### config.mk
export PLATFORM = ihp-sg13g2
export DESIGN_NAME = shift_arbiter_ctrl
export DESIGN_NICKNAME = d
export VERILOG_FILES = /design/src/rtl/shift_arbiter_ctrl.sv
export SDC_FILE = /design/constraint.sdc
export NUM_CORES = 1
export LEC_CHECK = 0
export ABC_AREA = 1
export BUFFER_PORTS_ARGS = -buffer_cell sg13g2_buf_4
export CAP_MARGIN = 20
export CORE_UTILIZATION = 49
export CTS_BUF_LIST = sg13g2_buf_4 sg13g2_buf_8 sg13g2_buf_16
export DETAILED_ROUTE_END_ITERATION = 10
export MAX_ROUTING_LAYER = Metal4
export PLACE_DENSITY = 0.83
export REMOVE_ABC_BUFFERS = 1
export SKIP_CTS_REPAIR_TIMING = 1
export SLEW_MARGIN = 20
export SYNTH_ARGS = -nofsm -noshare
export SYNTH_HDL_FRONTEND = slang
export SYNTH_SLANG_ARGS = --single-unit
### constraint.sdc
create_clock -name clk -period 2.3 [get_ports clk]
set_clock_uncertainty 0.2 [all_clocks]
set_input_delay 0.115 -clock clk [delete_from_list [all_inputs] [get_ports clk]]
set_output_delay 0.115 -clock clk [all_outputs]
set_load 0.02 [all_outputs]
### src/rtl/shift_arbiter_ctrl.sv
// Round-robin arbiter and sequencer sharing one SLL barrel shifter between two requesters.
// Operands are registered, the shifter settles for SETTLE_CYCLES, and the result is held until consumed.
module shift_arbiter_ctrl #(
  parameter int unsigned SETTLE_CYCLES = 1,
  parameter int unsigned CNT_W         = 16
) (
  input  logic             clk,
  input  logic             rst,
  input  logic             req0_valid,
  output logic             req0_ready,
  input  logic [31:0]      req0_a,
  input  logic [31:0]      req0_b,
  input  logic             req1_valid,
  output logic             req1_ready,
  input  logic [31:0]      req1_a,
  input  logic [31:0]      req1_b,
  output logic [31:0]      sh_dataA,
  output logic [31:0]      sh_dataB,
  output logic [5:0]       sh_signal,
  input  logic [31:0]      sh_dataOut,
  output logic             rsp_valid,
  input  logic             rsp_ready,
  output logic [31:0]      rsp_data,
  output logic             rsp_id,
  output logic             rsp_oor,
  output logic             busy,
  output logic [CNT_W-1:0] done_count
);

  typedef enum logic [1:0] {IDLE, SHIFT, RESP} state_t;

  localparam logic [3:0] SETTLE_LAST = 4'(SETTLE_CYCLES - 1);

  state_t      state;
  logic [31:0] op_a;
  logic [31:0] op_b;
  logic        op_id;
  logic        last_grant;
  logic [3:0]  settle_cnt;
  logic        grant0;
  logic        grant1;

  // Handshakes: a transfer happens on a rising edge where valid && ready.
  // Ready never depends on the payload; requesters hold valid and a/b until ready.
  // On a tie the requester that did not win last time is granted.
  always_comb begin
    grant0 = (state == IDLE) && req0_valid && (!req1_valid || last_grant);
    grant1 = (state == IDLE) && req1_valid && (!req0_valid || !last_grant);
  end

  assign req0_ready = grant0;
  assign req1_ready = grant1;
  assign busy       = (state != IDLE);
  assign sh_dataA   = op_a;
  assign sh_dataB   = op_b;
  // All-ones is a non-shift opcode that forces the shifter output to zero.
  assign sh_signal  = (state == SHIFT) ? 6'b000000 : 6'b111111;

  always_ff @(posedge clk) begin
    if (rst) begin
      state      <= IDLE;
      rsp_valid  <= 1'b0;
      rsp_data   <= 32'd0;
      rsp_id     <= 1'b0;
      rsp_oor    <= 1'b0;
      done_count <= '0;
      op_a       <= 32'd0;
      op_b       <= 32'd0;
      op_id      <= 1'b0;
      last_grant <= 1'b1;
      settle_cnt <= 4'd0;
    end else begin
      case (state)
        IDLE: begin
          if (grant0 || grant1) begin
            op_a       <= grant1 ? req1_a : req0_a;
            op_b       <= grant1 ? req1_b : req0_b;
            op_id      <= grant1;
            last_grant <= grant1;
            settle_cnt <= 4'd0;
            state      <= SHIFT;
          end
        end
        SHIFT: begin
          if (settle_cnt == SETTLE_LAST) begin
            rsp_data  <= sh_dataOut;
            rsp_id    <= op_id;
            rsp_oor   <= |op_b[31:5];
            rsp_valid <= 1'b1;
            state     <= RESP;
          end else begin
            settle_cnt <= settle_cnt + 4'd1;
          end
        end
        RESP: begin
          // Response fields stay as they are after consumption; only valid drops.
          if (rsp_ready) begin
            rsp_valid  <= 1'b0;
            done_count <= done_count + CNT_W'(1);
            state      <= IDLE;
          end
        end
        default: state <= IDLE;
      endcase
    end
  end

endmodule

=== After elaboration in Yosys (flattened, before gate mapping) ===
Index checks and enable logic that the tools add are counted.

* Multiplexer cells: 13
* $add $sub $neg: 2
* Reductions and logical operators: 22
* Equal/unequal tests: 6

{| class="wikitable"
|+ Operator list
! cell !! count
|-
| 32-bit 2-to-1 mux || 2
|-
| 27-bit OR reduction || 1
|-
| 16-bit by 1-bit adder with 16-bit output (second input constant) || 1
|-
| 3-bit AND reduction || 3
|-
| 4-bit 2-to-1 mux || 2
|-
| 4-bit case mux with 2 select lines || 1
|-
| 2-bit 2-to-1 mux || 3
|-
| 6-bit 2-to-1 mux || 1
|-
| 2-bit case mux with 3 select lines || 1
|-
| 2-bit AND reduction || 3
|-
| 2-bit nonzero test || 3
|-
| 4-bit by 1-bit adder with 4-bit output (second input constant) || 1
|-
| 1-bit logical AND || 4
|-
| 4-bit logical NOT || 1
|-
| 2-bit by 1-bit != test with 1-bit output (second input constant) || 2
|-
| 2-bit != test (second input constant) || 2
|-
| 1-bit logical NOT || 3
|-
| 1-bit logical OR || 3
|-
| 2-bit by 1-bit equality test with 1-bit output (second input constant) || 1
|-
| 2-bit equality test (second input constant) || 1
|-
| 2-bit logical NOT || 1
|-
| 1-bit 2-to-1 mux || 2
|-
| 1-bit case mux with 2 select lines || 1
|}

* Output and inout bits: 124
* Logic and storage cells: 54
* Register bits after elaboration: 123
* Input port bits: 165

=== Depth between registers and ports, before layout ===
Gate-level depths: netlist of run 1.

* Word-level depth: 6
* Gate-level depth with buffers: 13

=== Least setup slack after synthesis of run 1 ===
OpenSTA, ideal clock, no wires.

* Path type: register to register
* From: register done_count[1]
* To: register done_count[15]
* Data required time: 1.980 ns
* Library setup time: 0.120 ns
* Buffers on the path: 0
* Setup slack: 0.688 ns
* Period minus slack after synthesis: 1.612 ns
* Arrival time: 1.293 ns
* Cell stages (with the launch flop): 10
* Cells stage by stage: dfrbpq_1 nand3_1 nor2_2 nand4_1 nor3_2 nand4_1 nor3_2 nand2_2 nand2b_2 nor2b_2

* Longest elaborated chain between the ends: 1

{| class="wikitable"
|+ RTL lines
! what !! RTL line !! text
|-
| from (decl) || 27 || <nowiki>output logic [CNT_W-1:0] done_count</nowiki>
|-
| from (signal assigned) || 99 || <nowiki>done_count <= done_count + CNT_W'(1);</nowiki>
|-
| 16-bit by 1-bit adder with 16-bit output || 99 ||
|}

No other way between the ends.
A chain may end at the register's enable or synchronous reset.

=== Worst setup path in the final report of run 1 ===
* From: register state[0]
* To: register op_a[12] (netlist: sh_dataA[12])

* Longest elaborated chain between the ends: 5
* Elaborated cells between the ends (all ways): 8

{| class="wikitable"
|+ RTL lines
! what !! RTL line !! text
|-
| from (decl) || 34 || <nowiki>state_t state;</nowiki>
|-
| from (signal assigned) || 61 || <nowiki>state <= IDLE;</nowiki>
|-
| from (signal assigned) || 81 || <nowiki>state <= SHIFT;</nowiki>
|-
| from (signal assigned) || 90 || <nowiki>state <= RESP;</nowiki>
|-
| 2-bit logical NOT * || 47, 48, 73 ||
|-
| 1-bit logical AND (on tied branches) (2 in series) || 47, 48 ||
|-
| 1-bit logical OR || 75 || <nowiki>if (grant0 || grant1) begin</nowiki>
|-
| 2-bit AND reduction (no source line) || - ||
|-
| to (signal assigned) || 76 || <nowiki>op_a <= grant1 ? req1_a : req0_a;</nowiki>
|-
| to (decl) || 35 || <nowiki>logic [31:0] op_a;</nowiki>
|}

Every way passes the cells marked *; elsewhere a longest branch is shown, timed or not.

==> results.json, run 1 <==
{
  "required_ns": 2.33,
  "fin_setup_tns_ns": -3.33,
  "grt_pass1_wl_um": 43700,
  "multi_input_comb_area_um2": 3800,
  "overflow": 0,
  "status": "finished, violations left",
  "layout_commonest_cell": "buf_4",
  "yosysWarnings": 1,
  "coreArea_um2": 21000,
  "cp.arrival_ns": 2.54,
  "wl_per_cell_um": 35.2,
  "synth_seq_cells": 123,
  "synthDistinctLibCells": 24,
  "dp.cells": 1081,
  "grt_pass1_vias": 6210,
  "crit_type": "reg -> reg",
  "cts_root_buffer": "buf_8",
  "die_x_um": 182,
  "fin_crit_sh_pct": 109,
  "mostFrequentLayoutCells": "buf_4 (288), dlygate4sd3_1 (165), o21ai_1 (163), dfrbpq_1 (123), tiehi (123)",
  "synth.avg_cell_area_um2": 16.1,
  "fmax_ghz": 0.397,
  "drv_fanout": 1,
  "grt_max_degree": 17,
  "crit_chain": "nor2_1, inv_1, nor2b_1, nand2_1, buf_1, buf_1, buf_1, buf_1, nand2b_1, o21ai_1, dlygate4sd3_1, a21oi_1",
  "start_kind": "flop",
  "cpMaxStageDelayCell": "dlygate4sd3_1",
  "violations": "max-fanout violations, negative setup slack",
  "antenna_found_initial": 0,
  "htree_num_levels": 5,
  "synthCells": 656,
  "dieArea_um2": 33000,
  "ctsLongestPathBuffers": 3,
  "hold_viol": 0,
  "power_density_nw_per_um2": 397,
  "dr.pass1.iters": 5,
  "tightestPinTransition_ns": 0.299,
  "p_leak_nw": 352,
  "final_util_pct": 94.9,
  "syn2layout_area_growth_pct": 89.2,
  "drcViolationCount": 0,
  "drv_slew": 0,
  "clk_latency_ns": 0.36,
  "final_net_count": 1462,
  "cts_tree": "built",
  "port_buffers": 288,
  "drive_gt1_share_pct": 26.8,
  "dieHeight_um": 182,
  "ioPinCount": 289,
  "vias": 8108,
  "start_util_pct": 50.2,
  "setup_viol": 30,
  "clkSinkCount": 123,
  "routed_wl_um": 45800,
  "crit_top_cell": "buf_1",
  "fin_ws_ns": -0.217,
  "cp-end-kind": "flop",
  "dpl-instance-area_um2": 15700,
  "grt.metal3_usage_pct": 20.0,
  "cts_made_buffers": 49,
  "drtAntennaViolNets": 0,
  "fin_area_um2": 20000,
  "drt_iter0_drc": 875,
  "diodes": 0,
  "dp.final_hpwl_um": 23000,
  "yosysSeqAreaShare_pct": 57.1,
  "layout_min_cycle_time_ns": 2.52,
  "max_slew_margin_pct": 88.1,
  "n_fill_cell": 359,
  "top_usage_layer": "Metal2",
  "pre_cts_slack_ns": 0.408,
  "path_clk_slew_ns": 0.02,
  "crit_fanout": 8,
  "metal4_usage_pct": 0.0408,
  "grt_use_total_pct": 16.2,
  "final_cell_count_no_fill": 1300,
  "ff_latch_area_um2": 6030,
  "slowest_delay_ns": 0.40,
  "synth_area_um2": 10500,
  "metal2_usage_pct": 27.5,
  "vias_per_cell": 6.24,
  "place.gp.congestion": 0.775,
  "drv_cap": 0,
  "vdd_drop_max_uv": 10400,
  "worstHoldPathType": "in -> reg",
  "rows": 38,
  "nWellTaps": 0
}
## per-layer routing
layer / wire (µm) / share of wire (%) / vias to the layer above
Metal1: - / - / 3484
Metal2: 22800 / 50 / 4011
Metal3: 18700 / 41 / 613
Metal4: 4350 / 9.5 / 0
Metal5: 0 / 0 / -
## synth_stat cells
cell	count	area share (%)
tiehi	1	0.069
nand4_1	3	0.31
nor2_2	2	0.21
nor4_1	7	0.72
buf_1	56	3.9
nor2b_2	1	0.12
o21ai_1	163	14
a21oi_1	106	9.1
nor3_2	2	0.31
nand2b_1	64	5.5
and2_1	2	0.17
dfrbpq_1	123	57
inv_4	1	0.10
nand2_2	1	0.10
a22oi_1	2	0.21
nand3_1	3	0.26
nand2b_2	1	0.14
inv_1	54	2.8
nand2_1	16	1.1
nand3b_1	1	0.12
nor3_1	16	1.4
nor2b_1	4	0.34
nor2_1	26	1.8
a221oi_1	1	0.14
## worst max-delay path: cells and delay by family (launching register included)
family | cells | cell delay (ns)
simple gates | 4 | 0.54
flops | 1 | 0.21
buf+inv | 6 | 1.30
compound gates | 2 | 0.15
## where the power goes
group	total, mW	switching, mW	internal [mW]
sequential	3.38	0.147	3.23
combinational	1.57	0.801	0.765
clock	2.98	0.919	2.07
## sequential cells by signal (all words and copies together), names as in the netlist, 2 cells and up
| name | cells |
|---|---|
| rsp_data | 32 |
| sh_dataB | 32 |
| done_count | 16 |
| sh_dataA | 32 |
| state | 2 |
| settle_cnt | 4 |
## metrics by stage
step / power (mW) / hold WS [ns]
finish: 7.93 / 0.0923
global placement: 4.49 / 0.0691
detailed placement: 4.52 / 0.0731
floorplan: 3.88 / -0.0323
global route: 8.11 / 0.0726
CTS: 7.42 / -0.310
## logic make-up after synthesis
group | synth area share [%]
AO/OA/AOI/OAI | 23.5
buffers and inverters | 6.74
other | 0.0688
flip-flops | 57.1
AND/OR/NAND/NOR | 12.6
## path summary, 6_finish.rpt
check,cells past startpoint,to,slack (ns),startpoint
worst max register to register,12,sh_dataA[12],-0.22,state[0]
worst min register to register,2,rsp_data[21],0.10,rsp_data[21]
worst max-delay path,12,sh_dataA[12],-0.22,state[0]
worst min-delay path,3,settle_cnt[0],0.09,rst
## area by class of cell
cell class,instances,share of cell area (%)
tie,123,4.47
clock buffer,49,7.54
timing repair buffer,524,37.1
multi-input combinational,421,19.1
clock inverter,5,0.136
inverter,55,1.53
sequential,123,30.2
Power figures use the tool's default switching activity.
==> inputs of run 2 (changes only) <==
- PLACE_DENSITY: 0.83 -> 0.89
==> results.json, run 2 (synthesized netlist as in run 1, its figures left out) <==
{
  "grt_use_total_pct": 16.4,
  "ctsLongestPathBuffers": 3,
  "drv_fanout": 1,
  "diodes": 0,
  "reg2reg_to": "sh_dataA[24]",
  "fin_ws_ns": -0.000164,
  "crit_fanout": 8,
  "routed_wl_um": 46100,
  "grt_pass1_vias": 6144,
  "hold_end": "done_count[13]",
  "dieHeight_um": 182,
  "start_kind": "flop",
  "cts_made_buffers": 49,
  "dp.final_hpwl_um": 23100,
  "rr_startpoint": "state[1]",
  "setup_viol": 1,
  "start_util_pct": 50.2,
  "die_x_um": 182,
  "drv_slew": 0,
  "fin_area_um2": 20000,
  "cp.arrival_ns": 2.32,
  "vias_per_cell": 6.33,
  "overflow": 0,
  "fmax_ghz": 0.435,
  "clk_latency_ns": 0.37,
  "drcViolationCount": 0,
  "port_buffers": 288,
  "dr.pass1.iters": 5,
  "hold_viol": 0,
  "reg2reg_depth": 11,
  "drive_gt1_share_pct": 26.7,
  "cts_tree": "built",
  "layout_commonest_cell": "buf_4",
  "dpl-instance-area_um2": 15800,
  "hold_ws_ns": 0.100,
  "crit_type": "reg -> reg",
  "drt_iter0_drc": 871,
  "mostFrequentLayoutCells": "buf_4 (289), dlygate4sd3_1 (164), o21ai_1 (163), dfrbpq_1 (123), tiehi (123)",
  "max_slew_margin_pct": 88.6,
  "power_mw": 7.92,
  "final_net_count": 1463,
  "drtAntennaViolNets": 0,
  "syn2layout_area_growth_pct": 89.4,
  "path_clk_slew_ns": 0.03,
  "htree_num_levels": 5,
  "startpoint": "state[1]",
  "coreArea_um2": 21000,
  "power_density_nw_per_um2": 397,
  "rows": 38,
  "fin_crit_sh_pct": 100,
  "dieArea_um2": 33000,
  "pre_cts_slack_ns": 0.473,
  "wl_per_cell_um": 35.4,
  "min_path_cells": 3,
  "drv_cap": 0,
  "status": "finished, violations left",
  "rrSetupSlack_ns": -0.0002,
  "antenna_found_initial": 0,
  "n_fill_cell": 346,
  "grt_max_degree": 17,
  "cp-end-kind": "flop",
  "layout_min_cycle_time_ns": 2.30,
  "vias": 8239,
  "ioPinCount": 289,
  "min_from": "rst",
  "grt_pass1_wl_um": 44200,
  "cts_root_buffer": "buf_8",
  "place.gp.congestion": 0.766,
  "clkSinkCount": 123,
  "vdd_drop_max_uv": 6860,
  "p_leak_nw": 355,
  "required_ns": 2.32,
  "tightestPinTransition_ns": 0.285,
  "worstHoldPathType": "in -> reg",
  "violations": "max-fanout violations, negative setup slack",
  "nWellTaps": 0
}
==> run 2: cell count changes in the layout (fill, tap and decap cells not counted) <==
cell / delta
buf_1: +2
buf_2: -2
buf_4: +1
dlygate4sd3_1: -1
buf_8: +1
==> run 2: worst max-delay path by stage <==
| stage | endpoint | slack [ns] | cells after the start |
|---|---|---|---|
| 5_1_grt | sh_dataB[25] | -0.17 | 11 |
| 2_1_floorplan | settle_cnt[3] | -2.58 | 12 |
| 4_1_cts | done_count[15] | 0.38 | 9 |
| 3_3_place_gp | sh_dataA[8] | 0.56 | 12 |
| 3_5_place_dp | sh_dataB[0] | 0.47 | 12 |
| 6_report | sh_dataA[24] | -0.0002 | 11 |
==> run 2: area by class of cell <==
type / count / area (µm²) / share of cell area [%]
Clock buffer: 49 / 1500 / 7.53
Timing Repair Buffer: 525 / 7410 / 37.1
Tie cell: 123 / 893 / 4.47
Clock inverter: 5 / 27.2 / 0.136
Multi-Input combinational cell: 421 / 3800 / 19.0
Inverter: 55 / 305 / 1.53
Sequential cell: 123 / 6030 / 30.2
==> run 2: layer usage <==
metal | vias up | GRT usage, % | routed length, µm
Metal5 | - | - | 0
Metal4 | 0 | 0.0815 | 5160
Metal3 | 694 | 18.8 | 18000
Metal2 | 4055 | 29.5 | 23000
Metal1 | 3490 | - | -
==> run 2: critical path, stage by stage, from the launching register on <==
cell           delay [ns]
dfrbpq_1             0.21
nor2_1               0.14
inv_1                0.09
nor2b_1              0.08
nand2_1              0.18
buf_1                0.22
buf_1                0.17
buf_1                0.18
nand2b_1             0.10
o21ai_1              0.08
dlygate4sd3_1        0.41
a21oi_1              0.09
==> run 2: power breakdown <==
part / switching [mW] / total (mW) / internal, mW
logic: 0.798 / 1.57 / 0.775
clock network: 0.907 / 2.97 / 2.07
registers: 0.142 / 3.37 / 3.23
==> run 2: stage by stage <==
stage	TNS (ns)	utilization, %	instances
6_report	-0.000164	95.0	1301
5_1_grt	-1.83	95.0	1301
4_1_cts	0	82.2	1137
3_5_place_dp	0	75.0	1083
3_3_place_gp	0	75.0	1083
2_1_floorplan	-161.17	-	722
==> inputs of run 3 (changes only) <==
- ABC_AREA: 1 -> not set
- CORE_UTILIZATION: 49 -> 50
- PLACE_DENSITY: 0.89 -> 0.88
==> results.json, run 3 <==
{
  "hold_viol": 0,
  "dp.cells": 1168,
  "synth_most_common_cell": "o21ai_1",
  "drv_cap": 0,
  "wl_per_cell_um": 34.1,
  "wl_metal4_um": 5100,
  "synth.avg_cell_area_um2": 15.5,
  "path_clk_slew_ns": 0.03,
  "overflow": 0,
  "ioPinCount": 289,
  "synthCells": 745,
  "vias_per_cell": 6.37,
  "cts_root_buffer": "buf_8",
  "crit_fanout": 8,
  "final_cell_count_no_fill": 1386,
  "synth_seq_cells": 123,
  "synthTopCellsByCount": "o21ai_1 (134), dfrbpq_1 (123), a21oi_1 (110)",
  "die_x_um": 187,
  "vdd_drop_max_uv": 3490,
  "rows": 39,
  "routed_wl_um": 47300,
  "power_density_nw_per_um2": 369,
  "cts_made_buffers": 49,
  "fmax_ghz": 0.442,
  "synth_top_cell_by_area": "dfrbpq_1",
  "dr.pass1.iters": 5,
  "power_mw": 7.65,
  "layout_commonest_cell": "buf_4",
  "port_buffers": 288,
  "wl_metal2_um": 21800,
  "dieHeight_um": 187,
  "drv_fanout": 1,
  "max_slew_margin_pct": 88.8,
  "grt_pass1_vias": 6974,
  "htree_num_levels": 5,
  "cp.arrival_ns": 2.28,
  "fin_crit_sh_pct": 98.4,
  "diodes": 0,
  "coreArea_um2": 22300,
  "nWellTaps": 0,
  "yosys_most_used_dff": "dfrbpq_1",
  "dp.final_hpwl_um": 26100,
  "start_kind": "flop",
  "antenna_found_initial": 0,
  "cts_tree": "built",
  "violations": "max-fanout violations",
  "status": "finished, violations left",
  "dieArea_um2": 34900,
  "grt_max_degree": 17,
  "synth_top_area_share_pct": 52.2,
  "clkSinkCount": 123,
  "synthDistinctLibCells": 29,
  "drv_slew": 0,
  "drtAntennaViolNets": 0,
  "final_net_count": 1548,
  "layout_min_cycle_time_ns": 2.26,
  "ctsLongestPathBuffers": 3,
  "drive_gt1_share_pct": 24.5,
  "p_leak_nw": 377,
  "tightestPinTransition_ns": 0.281,
  "start_util_pct": 51.8,
  "synth_area_um2": 11500,
  "yosysSeqAreaShare_pct": 52.2,
  "yosysWarnings": 1,
  "drcViolationCount": 0,
  "hold_ws_ns": 0.0989,
  "grt_use_total_pct": 17.1,
  "setup_viol": 0,
  "cp-end-kind": "flop",
  "synthTopCellsByArea": "dfrbpq_1 (52%), o21ai_1 (11%), a21oi_1 (8.6%), nand4_1 (6.5%), nand2_1 (5.0%)",
  "syn2layout_area_growth_pct": 79.6,
  "vias": 8830,
  "required_ns": 2.31,
  "n_fill_cell": 435,
  "grt_pass1_wl_um": 49200,
  "place.gp.congestion": 0.790,
  "mostFrequentLayoutCells": "buf_4 (288), dlygate4sd3_1 (164), o21ai_1 (134), dfrbpq_1 (123), tiehi (123)",
  "clk_latency_ns": 0.37,
  "drt_iter0_drc": 1005,
  "crit_type": "reg -> reg",
  "routed-wl-metal3_um": 20400,
  "worstHoldPathType": "reg -> reg"
}
[run 3: changes by cell type after synthesis, sizes merged, moves of 3 or more]
cell,previous run,this run
or2,0,5
a21oi,106,110
nor4,7,10
xnor2,0,10
buf,56,78
nand2,17,79
nand4,3,69
nand2b,65,3
nor2,28,17
nor3,18,6
nand3,3,10
inv,55,73
o21ai,163,134
[run 3: where the power goes]
group	switching (mW)	total, mW	internal, mW
sequential	0.115	3.26	3.15
clock	0.909	2.97	2.07
combinational	0.717	1.41	0.695
total	1.74	7.65	5.91
[run 3: per-stage QoR]
| stage | cell area, µm² | setup TNS [ns] | utilization [%] | setup WS (ns) |
|---|---|---|---|---|
| 2_1_floorplan | 11700 | -82.56 | - | -1.26 |
| 3_3_place_gp | 16500 | 0 | 74.1 | 0.639 |
| 3_5_place_dp | 16500 | 0 | 74.1 | 0.590 |
| 4_1_cts | 18000 | 0 | 81.0 | 0.352 |
| 5_1_grt | 20700 | -0.439 | 93.0 | -0.0900 |
| 6_report | 20700 | 0 | 93.0 | 0.0373 |
[run 3: layout make-up]
| class | count | area [µm²] | area share, % |
|---|---|---|---|
| Clock inverter | 5 | 27.2 | 0.131 |
| Sequential cell | 123 | 6030 | 29.1 |
| Multi-Input combinational cell | 470 | 4360 | 21.0 |
| Tie cell | 123 | 893 | 4.31 |
| Clock buffer | 49 | 1500 | 7.26 |
| Timing Repair Buffer | 543 | 7520 | 36.3 |
| Inverter | 73 | 397 | 1.92 |
[run 3: worst paths after layout]
path                  start           to  slack (ns)  depth (start not counted)
hold / removal    rsp_valid    rsp_valid         0.1                          2
hold reg to reg   rsp_valid    rsp_valid         0.1                          2
setup reg to reg   state[1]  sh_dataA[0]        0.04                          7
setup / recovery   state[1]  sh_dataA[0]        0.04                          7
[run 3: cells by family (layout without fill, tap and decap cells)]
family,after synthesis,count (layout),synth area share [%]
XOR/XNOR,11,11,1.38
AO/OA/AOI/OAI,244,244,19.2
flip-flops,123,123,52.2
other,1,123,0.0629
AND/OR/NAND/NOR,213,213,16.9
buffers and inverters,151,670,9.95
multiplexers,2,2,0.314
[run 3: layer usage]
| metal | vias to the layer above | GRT usage (%) | share of wire (%) |
|---|---|---|---|
| Metal5 | - | - | 0 |
| Metal4 | 0 | 0.0770 | 11 |
| Metal3 | 750 | 20.5 | 43 |
| Metal2 | 4262 | 30.0 | 46 |
| Metal1 | 3818 | - | - |
[run 3: critical path, cell delays in order, from the launching register on]
cell           delay (ns)
dfrbpq_1             0.20
nor2_1               0.24
and3_1               0.33
buf_1                0.25
buf_1                0.25
o21ai_1              0.10
dlygate4sd3_1        0.42
a21oi_1              0.13
